**src/rtl/gate_truth_table_probe_if.sv**
```systemverilog
// Bundle of signals between the truth-table probe and its surroundings.
// The master side is the probe itself: it drives the gate inputs and reports
// the result; the slave side is the environment that starts runs and hosts
// the gate under probe.
// Optional: GATE_PROBE_ERRCNT_EN adds the 8-bit err_count result signal.

interface gate_truth_table_probe_if;

  logic       start;
  logic       dut_out;
  logic       drv_in0;
  logic       drv_in1;
  logic       busy;
  logic       done;
  logic [3:0] table_out;
  logic       match;
`ifdef GATE_PROBE_ERRCNT_EN
  logic [7:0] err_count;
`endif

`ifdef GATE_PROBE_ERRCNT_EN
  modport master (
    input  start,
    input  dut_out,
    output drv_in0,
    output drv_in1,
    output busy,
    output done,
    output table_out,
    output match,
    output err_count
  );

  modport slave (
    output start,
    output dut_out,
    input  drv_in0,
    input  drv_in1,
    input  busy,
    input  done,
    input  table_out,
    input  match,
    input  err_count
  );
`else
  modport master (
    input  start,
    input  dut_out,
    output drv_in0,
    output drv_in1,
    output busy,
    output done,
    output table_out,
    output match
  );

  modport slave (
    output start,
    output dut_out,
    input  drv_in0,
    input  drv_in1,
    input  busy,
    input  done,
    input  table_out,
    input  match
  );
`endif

endinterface

```
**src/rtl/gate_truth_table_probe.sv**
```systemverilog
// Truth-table probe for a 2-input combinational gate.
// Walks {in1,in0} through 00, 01, 10, 11, holds each combination for
// SETTLE_CYCLES cycles, samples the gate output on the last cycle of each
// hold, and compares the collected 4-bit table against EXPECTED.
// Optional: define GATE_PROBE_ERRCNT_EN to add a saturating count of
// mismatching runs (err_count on the interface), cleared only by reset.
// SETTLE_CYCLES legal range is 1..255 (the settle counter is 8 bits wide).

module gate_truth_table_probe #(
  parameter int unsigned SETTLE_CYCLES = 1,
  parameter logic [3:0]  EXPECTED      = 4'b1110
) (
  input logic                      clk,
  input logic                      rst_n,
  gate_truth_table_probe_if.master bus
);

  localparam logic [1:0] StIdle  = 2'd0;
  localparam logic [1:0] StDrive = 2'd1;
  localparam logic [1:0] StDone  = 2'd2;

  // Counter value on which the current combination is sampled.
  localparam logic [7:0] SettleLast = 8'(SETTLE_CYCLES - 1);

  logic [1:0] state_q, state_d;
  logic [1:0] idx_q, idx_d;
  logic [7:0] cnt_q, cnt_d;
  logic       drv0_q, drv0_d;
  logic       drv1_q, drv1_d;
  logic       busy_q, busy_d;
  logic       done_q, done_d;
  logic [3:0] table_q, table_d;
  logic       match_q, match_d;
`ifdef GATE_PROBE_ERRCNT_EN
  logic [7:0] err_q, err_d;
`endif

  // Helpers for the sampling edge.
  logic       sample_now;
  logic [3:0] table_smp;
  logic [1:0] idx_nxt;

  assign sample_now = (cnt_q == SettleLast);
  assign idx_nxt    = idx_q + 2'd1;

  // Table as it will look after the current sample is written in; used so the
  // match flag on entry to DONE already includes the final bit.
  always_comb begin
    table_smp         = table_q;
    table_smp[idx_q]  = bus.dut_out;
  end

  // Next-state and registered-output logic.
  always_comb begin
    state_d = state_q;
    idx_d   = idx_q;
    cnt_d   = cnt_q;
    drv0_d  = drv0_q;
    drv1_d  = drv1_q;
    busy_d  = busy_q;
    done_d  = done_q;
    table_d = table_q;
    match_d = match_q;
`ifdef GATE_PROBE_ERRCNT_EN
    err_d   = err_q;
`endif

    case (state_q)
      StIdle, StDone: begin
        // A run starts from a clean slate whether or not a result is held.
        if (bus.start) begin
          state_d = StDrive;
          idx_d   = 2'd0;
          cnt_d   = 8'd0;
          drv0_d  = 1'b0;
          drv1_d  = 1'b0;
          busy_d  = 1'b1;
          done_d  = 1'b0;
          table_d = 4'b0000;
          match_d = 1'b0;
        end
      end

      StDrive: begin
        // start is deliberately not looked at here: runs are never extended.
        if (sample_now) begin
          cnt_d   = 8'd0;
          table_d = table_smp;
          if (idx_q == 2'd3) begin
            state_d = StDone;
            busy_d  = 1'b0;
            done_d  = 1'b1;
            drv0_d  = 1'b0;
            drv1_d  = 1'b0;
            match_d = (table_smp == EXPECTED);
`ifdef GATE_PROBE_ERRCNT_EN
            if ((table_smp != EXPECTED) && (err_q != 8'hFF)) begin
              err_d = err_q + 8'd1;
            end
`endif
          end else begin
            idx_d  = idx_nxt;
            drv0_d = idx_nxt[0];
            drv1_d = idx_nxt[1];
          end
        end else begin
          cnt_d = cnt_q + 8'd1;
        end
      end

      default: begin
        // Unreachable encoding: fall back to a quiet idle.
        state_d = StIdle;
        idx_d   = 2'd0;
        cnt_d   = 8'd0;
        drv0_d  = 1'b0;
        drv1_d  = 1'b0;
        busy_d  = 1'b0;
        done_d  = 1'b0;
        table_d = 4'b0000;
        match_d = 1'b0;
      end
    endcase
  end

  // State and output registers; synchronous reset discards any partial run.
  always_ff @(posedge clk) begin
    if (!rst_n) begin
      state_q <= StIdle;
      idx_q   <= 2'd0;
      cnt_q   <= 8'd0;
      drv0_q  <= 1'b0;
      drv1_q  <= 1'b0;
      busy_q  <= 1'b0;
      done_q  <= 1'b0;
      table_q <= 4'b0000;
      match_q <= 1'b0;
    end else begin
      state_q <= state_d;
      idx_q   <= idx_d;
      cnt_q   <= cnt_d;
      drv0_q  <= drv0_d;
      drv1_q  <= drv1_d;
      busy_q  <= busy_d;
      done_q  <= done_d;
      table_q <= table_d;
      match_q <= match_d;
    end
  end

`ifdef GATE_PROBE_ERRCNT_EN
  // Mismatch counter survives new runs; only reset clears it.
  always_ff @(posedge clk) begin
    if (!rst_n) begin
      err_q <= 8'd0;
    end else begin
      err_q <= err_d;
    end
  end

  assign bus.err_count = err_q;
`endif

  assign bus.drv_in0   = drv0_q;
  assign bus.drv_in1   = drv1_q;
  assign bus.busy      = busy_q;
  assign bus.done      = done_q;
  assign bus.table_out = table_q;
  assign bus.match     = match_q;

  // Running and holding a result are mutually exclusive.
  assert property (@(posedge clk) disable iff (!rst_n) !(busy_q && done_q));

  // Gate inputs are only ever non-zero during a run.
  assert property (@(posedge clk) disable iff (!rst_n) (drv0_q || drv1_q) |-> busy_q);

endmodule

```
**src/flat_wrapper.sv**
```systemverilog
// flat-port wrapper written by rule: the top's interface ports become plain ports
module gate_truth_table_probe_flat 
#(
  parameter int unsigned SETTLE_CYCLES = 1,
  parameter logic [3:0]  EXPECTED      = 4'b1110
)
  (clk, rst_n, bus_start, bus_dut_out, bus_drv_in0, bus_drv_in1, bus_busy, bus_done, bus_table_out, bus_match);
  gate_truth_table_probe_if bus_i ();
  input logic clk;
  input logic rst_n;
  input wire logic [$bits(bus_i.start)-1:0] bus_start;
  input wire logic [$bits(bus_i.dut_out)-1:0] bus_dut_out;
  output wire logic [$bits(bus_i.drv_in0)-1:0] bus_drv_in0;
  output wire logic [$bits(bus_i.drv_in1)-1:0] bus_drv_in1;
  output wire logic [$bits(bus_i.busy)-1:0] bus_busy;
  output wire logic [$bits(bus_i.done)-1:0] bus_done;
  output wire logic [$bits(bus_i.table_out)-1:0] bus_table_out;
  output wire logic [$bits(bus_i.match)-1:0] bus_match;
  assign bus_i.start = bus_start;
  assign bus_i.dut_out = bus_dut_out;
  assign bus_drv_in0 = bus_i.drv_in0;
  assign bus_drv_in1 = bus_i.drv_in1;
  assign bus_busy = bus_i.busy;
  assign bus_done = bus_i.done;
  assign bus_table_out = bus_i.table_out;
  assign bus_match = bus_i.match;
  gate_truth_table_probe #(.SETTLE_CYCLES(SETTLE_CYCLES), .EXPECTED(EXPECTED)) u_core (.clk(clk), .rst_n(rst_n), .bus(bus_i));
endmodule
```
**config.mk**
```make
export PLATFORM = asap7
export DESIGN_NAME = gate_truth_table_probe_flat
export DESIGN_NICKNAME = d
export VERILOG_FILES = /design/src/rtl/gate_truth_table_probe_if.sv /design/src/rtl/gate_truth_table_probe.sv /design/src/flat_wrapper.sv
export SDC_FILE = /design/constraint.sdc
export NUM_CORES = 1
export LEC_CHECK = 0
export ABC_AREA = 1
export CAP_MARGIN = 15
export CORE_MARGIN = 1
export CORE_UTILIZATION = 48
export CORNER = TC
export CTS_CLUSTER_DIAMETER = 40
export DETAILED_ROUTE_END_ITERATION = 10
export DONT_BUFFER_PORTS = 1
export PLACE_DENSITY = 0.62
export SETUP_SLACK_MARGIN = 40.0
export SLEW_MARGIN = 20
export SYNTH_ARGS = -nofsm -noshare
export SYNTH_HDL_FRONTEND = slang
export SYNTH_SLANG_ARGS = --single-unit
```
**constraint.sdc**
```tcl
# times in ps, capacitances in fF
create_clock -name clk -period 270 [get_ports clk]
set_input_delay 54 -clock clk [delete_from_list [all_inputs] [get_ports clk]]
set_output_delay 54 -clock clk [all_outputs]
set_load 1 [all_outputs]
```
==> impl_metrics.yaml, run 1 <==
synthesis:
  syn_area_per_cell_um2: 0.123
  ys_async_sr_fraction: 0
  yosysSeqAreaShare: 0.332
  synth.top_cells.by_count: "INVx1, DFFHQNx1, NAND2x1, OAI21x1, NOR2x1"
  synthesis.area_um2: 16.7
  syn_nets: 140
  synth_top_area_frac: 0.332
  synth_cell_type_count: 23
  netlist_instances: 136
  ys.warnings.count: 1
  synth-seq-cells: 19
  yosysMostFrequentCell: "INVx1"
  yosysTopAreaCell: "DFFHQNx1"
  synthTopCellsByArea: "DFFHQNx1, OAI21x1, NAND2x1, NOR2x1, INVx1"
  synth_ff_type: "DFFHQNx1"
placement:
  dp.cells: 178
  gp_congestion: 0.493
  port_buffers: 0
  hpwl_um: 203
global_route:
  gr-total-overflow: 0
  groute.usage.overall: 0.0561
  grt_pass1_vias: 971
  grt_max_degree: 17
  grt_pass1_wl_um: 428
sta:
  drv_slew: 0
  fin_setup_tns_ps: 0
  tightest_slew_ps: 61.8
  skew_ps: 3.95
  period_minus_slack_ps: 223
  maxSlewHeadroom: 0.807
  fin_crit_sh: 0.825
  hold_viol: 0
  max_freq_mhz: 4490
  setup_violations: 0
  rsz0062_at_grt: "yes"
floorplanning:
  coreArea_um2: 33.1
  die_h_um: 7.89
  fp.dieW_um: 7.89
  num_rows: 21
  start_util: 0.504
  die-area_um2: 62.3
  ios: 13
pwr:
  switching_power_mw: 0.0507
  switching_share: 0.303
  powerDensity_mw_per_mm2: 8870
  total_leakage_power_nw: 15.6
  peakVddDrop_mv: 6.86
  power.total_mw: 0.167
  internal_power_mw: 0.117
  p_clk_frac: 0.243
  p_comb_frac: 0.221
  power_frac_seq: 0.536
routing:
  wl_per_cell_um: 1.39
  vias: 1037
  drt_first_iter_violations: 14
  dr.pass1.iters: 3
  drc: 0
  wl_um: 258
  viasPerCell: 5.61
  drtAntennaViolNets: 0
critical_path:
  cp_common_cell: "OAI21x1"
  crit_fanout: 5
  crit_required_ps: 302
  path_cells: "INVx4 -> NOR2x2 -> INVx3 -> AOI21x1 -> BUFx3 -> OAI21x1 -> OAI21x1"
  slowest_stage: "DFFHQNx1"
  cp.arrival_ps: 255
  max_stage_delay_ps: 69
  path_class: "reg -> reg"
  crit_path_start_kind: "register"
  cp-end-kind: "register"
clocking:
  clk_latency_ps: 46
  cts_tree: "built"
  cts_hold_buf: 0
  numCtsBuffers: 3
  cts_buffer_depth: 2
  clockRootBuffer: "BUFx2"
  htree_levels: 1
  clock-sinks: 19
  path_clk_slew_ps: 33
run:
  maxCapViolations: 0
finish:
  antenna_cells: 0
  area_growth_pct: 13.0
  fin_cells: 185
  fillers: 185
  drive_gt1_frac: 0.238
  nets: 148
status:
  status: "finished clean"
min_path:
  hold_class: "in -> reg"
-- cell type report --
| class | instances | area [µm²] | share of cell area |
|---|---|---|---|
| multi-input combinational | 89 | 9.84 | 0.522 |
| clock buffer | 4 | 0.292 | 0.0155 |
| sequential | 19 | 5.54 | 0.294 |
| inverter | 23 | 1.09 | 0.0580 |
| tap | 42 | 1.22 | 0.0650 |
| timing repair buffer | 8 | 0.846 | 0.0449 |
-- cell families after synthesis --
logic type      count (synthesis)  share of synthesized area
compound gates                 35                      0.239
flops                          19                      0.332
buf+inv                        28                     0.0875
xor+xnor                        1                    0.00962
simple gates                   53                      0.332
-- routing by layer --
layer / global-route usage / vias to the layer above / wire (µm) / share of wire
M7: 0 / - / 0 / 0
M6: 0 / 0 / 0 / 0
M5: 0.0137 / 0 / 7 / 0.027
M4: 0.0313 / 10 / 20 / 0.078
M3: 0.102 / 35 / 115 / 0.45
M2: 0.130 / 545 / 115 / 0.45
M1: - / 447 / - / -
-- flip-flops by register name, indices dropped and copies added (netlist names) --
name / cells
u_core.bus.drv_in1: 1
u_core.bus.done: 1
u_core.bus.drv_in0: 1
u_core.cnt_q: 8
u_core.idx_q: 2
u_core.state_q: 1
u_core.bus.match: 1
u_core.bus.table_out: 4
-- cell usage in the layout, fill, tap and decap left out --
cell | synthesis | layout
DFFHQNx1 | 19 | 19
BUFx4f | 0 | 1
OAI21x1 | 16 | 16
NOR2x2 | 3 | 3
AOI21x1 | 6 | 6
INVx3 | 1 | 1
OR3x1 | 2 | 2
NAND3x1 | 4 | 4
INVx4 | 1 | 1
AND2x2 | 5 | 5
AND3x4 | 0 | 1
BUFx2 | 5 | 4
BUFx6f | 0 | 2
NAND2x1 | 16 | 15
AO21x1 | 5 | 5
NOR3x1 | 4 | 4
BUFx3 | 0 | 5
OR4x1 | 1 | 1
OA21x2 | 5 | 5
XOR2x2 | 1 | 1
OA211x2 | 1 | 1
AND3x1 | 4 | 3
AOI211x1 | 2 | 2
INVx2 | 1 | 1
INVx1 | 20 | 20
NOR2x1 | 12 | 12
NAND2x2 | 2 | 3
-- worst max-delay path, delay by kind of cell, from the launching register on --
| family | cells | cell delay (ps) |
|---|---|---|
| buf+inv | 3 | 54 |
| compound gates | 3 | 66 |
| simple gates | 1 | 16 |
| flops | 1 | 69 |
-- power by group through the flow --
stage | logic [mW] | registers (mW) | clock network [mW]
4_1_cts | 0.0348 | 0.0896 | 0.0415
6_report | 0.0370 | 0.0896 | 0.0406
2_1_floorplan | 0.0311 | 0.0930 | 0
3_3_place_gp | 0.0338 | 0.0933 | 0
3_5_place_dp | 0.0338 | 0.0934 | 0
5_1_grt | 0.0388 | 0.0897 | 0.0440
-- final timing paths --
path	slack (ps)	from	cells past startpoint	to
hold reg to reg	51	u_core.bus.drv_in1$_SDFFE_PN0P_	1	u_core.bus.drv_in1$_SDFFE_PN0P_
hold / removal	4	rst_n	2	u_core.bus.table_out[2]$_SDFFE_PN0P_
setup / recovery	47	u_core.bus.done$_SDFFE_PN0P_	7	u_core.bus.table_out[1]$_SDFFE_PN0P_
setup reg to reg	47	u_core.bus.done$_SDFFE_PN0P_	7	u_core.bus.table_out[1]$_SDFFE_PN0P_
-- timing repair --
item	in CTS	in global routing
resized for setup	2	5
setup buffers	1	2
endpoints found under the setup margin	9	10
pin swaps	0	2
-- per-stage QoR --
stage          utilization  hold WS [ps]  setup slack, ps  area (µm²)
6_report             0.570          3.61             47.2        18.8
5_1_grt              0.570          1.46             37.6        18.8
4_1_cts              0.557          1.02             40.4        18.4
3_5_place_dp         0.543          52.0             22.8        18.0
3_3_place_gp         0.543          51.6             27.2        18.0
2_1_floorplan            -          50.2             27.0        16.7
Note: power is estimated with default switching activity, not from simulation.
==> run 2: changes to the inputs <==
Clock period 270 ps to 225 ps, I/O delays scaled along.
==> run 2 against run 1 <==
  * Final area grew 8.4%
  * Setup slack worse by 36 ps
  * Combinational power grew 47%
  * Routed wire length up 7.0%
  * Clock power rose by 21%
  * Highest routed layer unchanged
  * Largest cell class unchanged
  * Core utilization up 4.8 points
  * Die area did not move
  * Via count grew 13%
  * Global-route usage rose by 0.32 points
  * Register-to-register slack worse by 36 ps
  * Non-clock buffer count rose by 14
==> impl_metrics.yaml, run 2 (synthesized netlist as in run 1, its figures left out) <==
finish:
  antenna_cells: 0
  area_growth_pct: 22.5
  fin_cells: 199
  nets: 162
  largest_reg_flops: 8
  layout_commonest_cell: "DFFHQNx1"
  fillers: 194
  layout_common_cells: "DFFHQNx1, INVx1, OAI21x1"
  regMostFlops: "u_core.cnt_q"
  drive_gt1_frac: 0.331
sta:
  maxSlewHeadroom: 0.820
  whs_ps: 0.598
  drv_slew: 0
  period_minus_slack_ps: 214
  fin_crit_sh: 0.952
  hold_viol: 0
  setup_ws_ps: 10.8
  rsz0062_at_grt: "yes"
  max_freq_mhz: 4670
  skew_ps: 3.90
  setup_violations: 0
  tightest_slew_ps: 57.5
floorplanning:
  die-area_um2: 62.3
  start_util: 0.504
  fp.dieW_um: 7.89
  num_rows: 21
  die_h_um: 7.89
  ios: 13
  coreArea_um2: 33.1
clocking:
  clockRootBuffer: "BUFx2"
  numCtsBuffers: 3
  htree_levels: 1
  clock-sinks: 19
  path_clk_slew_ps: 33
  clk_latency_ps: 46
  cts_tree: "built"
  cts_buffer_depth: 2
routing:
  wl_um: 276
  vias: 1170
  viasPerCell: 5.88
  drt_first_iter_violations: 0
  drtAntennaViolNets: 0
  drc: 0
  dr.pass1.iters: 1
  wl_per_cell_um: 1.39
min_path:
  min_from: "rst_n"
  hold_end: "u_core.cnt_q[7]$_SDFFE_PN0P_"
  holdPathStages: 2
  hold_class: "in -> reg"
placement:
  gp_congestion: 0.475
  hpwl_um: 212
  place_worst_setup_slack_ps: 8.01
  dp.cells: 188
  port_buffers: 0
critical_path:
  r2r_start: "u_core.cnt_q[0]$_SDFFE_PN0P_"
  crit_required_ps: 269
  cp-end-kind: "register"
  rr_worst_depth: 7
  path_class: "reg -> reg"
  r2r_end: "u_core.bus.table_out[3]$_SDFFE_PN0P_"
  r2r_setup_slack_ps: 11
  crit_path_start_kind: "register"
  cp.arrival_ps: 258
  crit_fanout: 4
global_route:
  groute.usage.overall: 0.0593
  grt_max_degree: 14
  grt_pass1_wl_um: 455
  gr-total-overflow: 0
  grt_pass1_vias: 1078
pwr:
  powerDensity_mw_per_mm2: 10400
  peakVddDrop_mv: 5.97
  total_leakage_power_nw: 18.4
status:
  status: "finished clean"
run:
  maxCapViolations: 0
## run 2: changes by cell type in the layout (fill, tap and decap cells not counted), moves of 2 or more
cell    delta
NOR2x1     -2
INVx2      +3
BUFx3      +9
INVx1      -3
BUFx6f     +5
NOR2x2     +2
## run 2: worst max path at each step
stage	slack, ps	from	cells past startpoint	end
detailed placement	8	u_core.state_q[0]$_SDFFE_PN0P_	7	u_core.bus.drv_in0$_SDFFE_PN0P_
global placement	9	u_core.state_q[0]$_SDFFE_PN0P_	7	u_core.idx_q[0]$_SDFFE_PN0P_
floorplan	-17	u_core.bus.done$_SDFFE_PN0P_	8	u_core.bus.match$_SDFFE_PN0P_
global route	3	u_core.cnt_q[0]$_SDFFE_PN0P_	6	u_core.bus.table_out[1]$_SDFFE_PN0P_
CTS	9	u_core.cnt_q[1]$_SDFFE_PN0P_	6	u_core.bus.drv_in1$_SDFFE_PN0P_
finish	11	u_core.cnt_q[0]$_SDFFE_PN0P_	7	u_core.bus.table_out[3]$_SDFFE_PN0P_
## run 2: per-stage QoR
| stage | cell area, µm² | TNS (ps) | total power [mW] | utilization |
|---|---|---|---|---|
| 3_3_place_gp | 18.9 | 0 | 0.157 | 0.572 |
| 6_report | 20.4 | 0 | 0.211 | 0.617 |
| 5_1_grt | 20.4 | 0 | 0.217 | 0.617 |
| 3_5_place_dp | 18.9 | 0 | 0.157 | 0.572 |
| 2_1_floorplan | 16.8 | -27.3 | 0.150 | - |
| 4_1_cts | 20.0 | 0 | 0.209 | 0.605 |
## run 2: per-layer routing
metal	wire (µm)	GRT usage
M7	0	0
M4	20	0.0174
M6	0	0
M3	117	0.103
M5	11	0.0238
M2	127	0.148
## run 2: timing repair
item                                    CTS  global route
hold buffers                              1             0
endpoints found under the setup margin   21            21
pin swaps                                 6            11
hold endpoints to repair                  4             0
resized for setup                        10             7
setup buffers                             4             2
## run 2: critical path, cell delays in order, from the launching register on
cell	delay (ps)
DFFHQNx1	68
NAND2x1	25
NOR2x1	15
AOI21x1	21
NOR2x2	23
BUFx6f	26
NAND3x1	20
OAI21x1	13
## run 2: area by class of cell
class | count | area, µm² | share of cell area
Multi-Input combinational cell | 89 | 9.90 | 0.485
Sequential cell | 19 | 5.54 | 0.271
Timing Repair Buffer | 22 | 2.32 | 0.114
Tap cell | 42 | 1.22 | 0.0600
Inverter | 23 | 1.14 | 0.0557
Clock buffer | 4 | 0.292 | 0.0143
## run 2: power by group
part	switching (mW)	leakage [nW]	internal (mW)	total, mW
clock	0.0309	0.273	0.0182	0.0490
sequential	0.00345	4.20	0.104	0.108
combinational	0.0298	14.0	0.0247	0.0545
total	0.0641	18.4	0.147	0.211
==> run 3: changes to the inputs <==
Settings changed: SETUP_SLACK_MARGIN 40.0 to unset.
==> run 3 against run 2 <==
  * Register-to-register slack is essentially flat
  * Core utilization shrank 2.3 points
  * Sequential power is essentially flat
  * First-iteration DRC count is 28 higher
  * Global-route usage up 0.23 points
  * Non-clock buffer count fell by 3
  * Final cell count decreased by 1.5%
  * Critical path type unchanged
  * Largest power group unchanged
  * Highest routed layer unchanged
==> impl_metrics.yaml, run 3 (synthesized netlist as in run 1, its figures left out) <==
floorplanning:
  ios: 13
  die-area_um2: 62.3
  num_rows: 21
  fp.dieW_um: 7.89
  coreArea_um2: 33.1
  die_h_um: 7.89
  start_util: 0.504
sta:
  hold_viol: 0
  rsz0062_at_grt: "no"
  period_minus_slack_ps: 215
  tightest_slew_ps: 61.1
  setup_violations: 0
  fin_crit_sh: 0.955
  drv_slew: 0
  skew_ps: 4.65
  max_freq_mhz: 4660
  maxSlewHeadroom: 0.809
clocking:
  htree_levels: 1
  cts_buffer_depth: 2
  clockRootBuffer: "BUFx2"
  clk_latency_ps: 47
  path_clk_slew_ps: 35
  cts_tree: "built"
  clock-sinks: 19
  numCtsBuffers: 3
finish:
  regMostFlops: "u_core.cnt_q"
  nets: 159
  drive_gt1_frac: 0.292
  layout_common_cells: "INVx1, DFFHQNx1, NAND2x1, OAI21x1, BUFx3"
  area_growth_pct: 17.8
  final_util: 0.594
  largest_reg_flops: 8
  antenna_cells: 0
routing:
  drt_first_iter_violations: 28
  vias: 1125
  dr.pass1.iters: 2
  wl_um: 282
  wl_per_cell_um: 1.44
  drc: 0
  viasPerCell: 5.74
  drtAntennaViolNets: 0
global_route:
  gr-total-overflow: 0
  groute.usage.overall: 0.0615
  grt_max_degree: 14
  grt_pass1_wl_um: 470
  grt_pass1_vias: 1058
placement:
  port_buffers: 0
  hpwl_um: 221
  gp_congestion: 0.475
pwr:
  powerDensity_mw_per_mm2: 10400
  peakVddDrop_mv: 4.95
  total_leakage_power_nw: 17.2
  power.total_mw: 0.204
status:
  status: "finished clean"
critical_path:
  path_class: "reg -> reg"
  crit_required_ps: 258
  cp-end-kind: "register"
  cp.arrival_ps: 248
  crit_path_start_kind: "register"
  crit_fanout: 10
min_path:
  hold_class: "in -> reg"
run:
  maxCapViolations: 0
run 3: cell count changes in the layout (fill, tap and decap cells not counted), sizes merged:
cell,previous run,this run
BUF,26,23
run 3: timing repair:
action,in CTS,in global routing
endpoints found under the hold margin,4,2
gates resized for setup,0,1
setup buffers,0,0
setup endpoints to repair,0,8
hold buffers,1,1
run 3: layer usage:
layer	up-vias	track usage	routed length, µm
M7	-	0	0
M6	0	0	0
M5	0	0.0187	9
M4	9	0.0257	24
M3	45	0.104	121
M2	602	0.155	128
M1	469	-	-
run 3: cell type report:
class | count | area, µm²
Inverter | 23 | 1.11
Timing Repair Buffer | 19 | 1.75
Sequential cell | 19 | 5.54
Multi-Input combinational cell | 89 | 9.72
Fill cell | 170 | 13.4
Tap cell | 42 | 1.22
Clock buffer | 4 | 0.292
run 3: where the power goes:
group          total [mW]  switching [mW]  internal [mW]
clock network      0.0492          0.0311         0.0182
logic              0.0476          0.0282         0.0193
registers           0.107         0.00315          0.104
run 3: worst paths after layout:
kind,start,end,slack [ps],cells after the start
worst max-delay path,u_core.bus.done$_SDFFE_PN0P_,u_core.idx_q[1]$_SDFFE_PN0P_,10,7
worst min-delay path,rst_n,u_core.idx_q[1]$_SDFFE_PN0P_,2,2
worst max register to register,u_core.bus.done$_SDFFE_PN0P_,u_core.idx_q[1]$_SDFFE_PN0P_,10,7
worst min register to register,u_core.bus.drv_in1$_SDFFE_PN0P_,u_core.bus.drv_in1$_SDFFE_PN0P_,51,1
run 3: critical path, cell delays in order (launching register included):
cell and delay (ps):
DFFHQNx1 68, INVx4 12, NOR2x2 14, BUFx6f 24, AND2x2 26, AND3x1 32
NAND2x2 15, OAI21x1 10
run 3: through the flow:
stage	hold slack (ps)	TNS (ps)	area, µm²	setup WS [ps]	std cells
4_1_cts	0.535	0	19.5	3.87	195
3_5_place_dp	48.4	0	19.1	7.38	190
3_3_place_gp	48.5	0	19.1	8.39	190
5_1_grt	0.196	0	19.6	1.89	196
6_report	1.68	0	19.6	10.2	196
2_1_floorplan	50.2	-29.1	16.7	-18.0	136
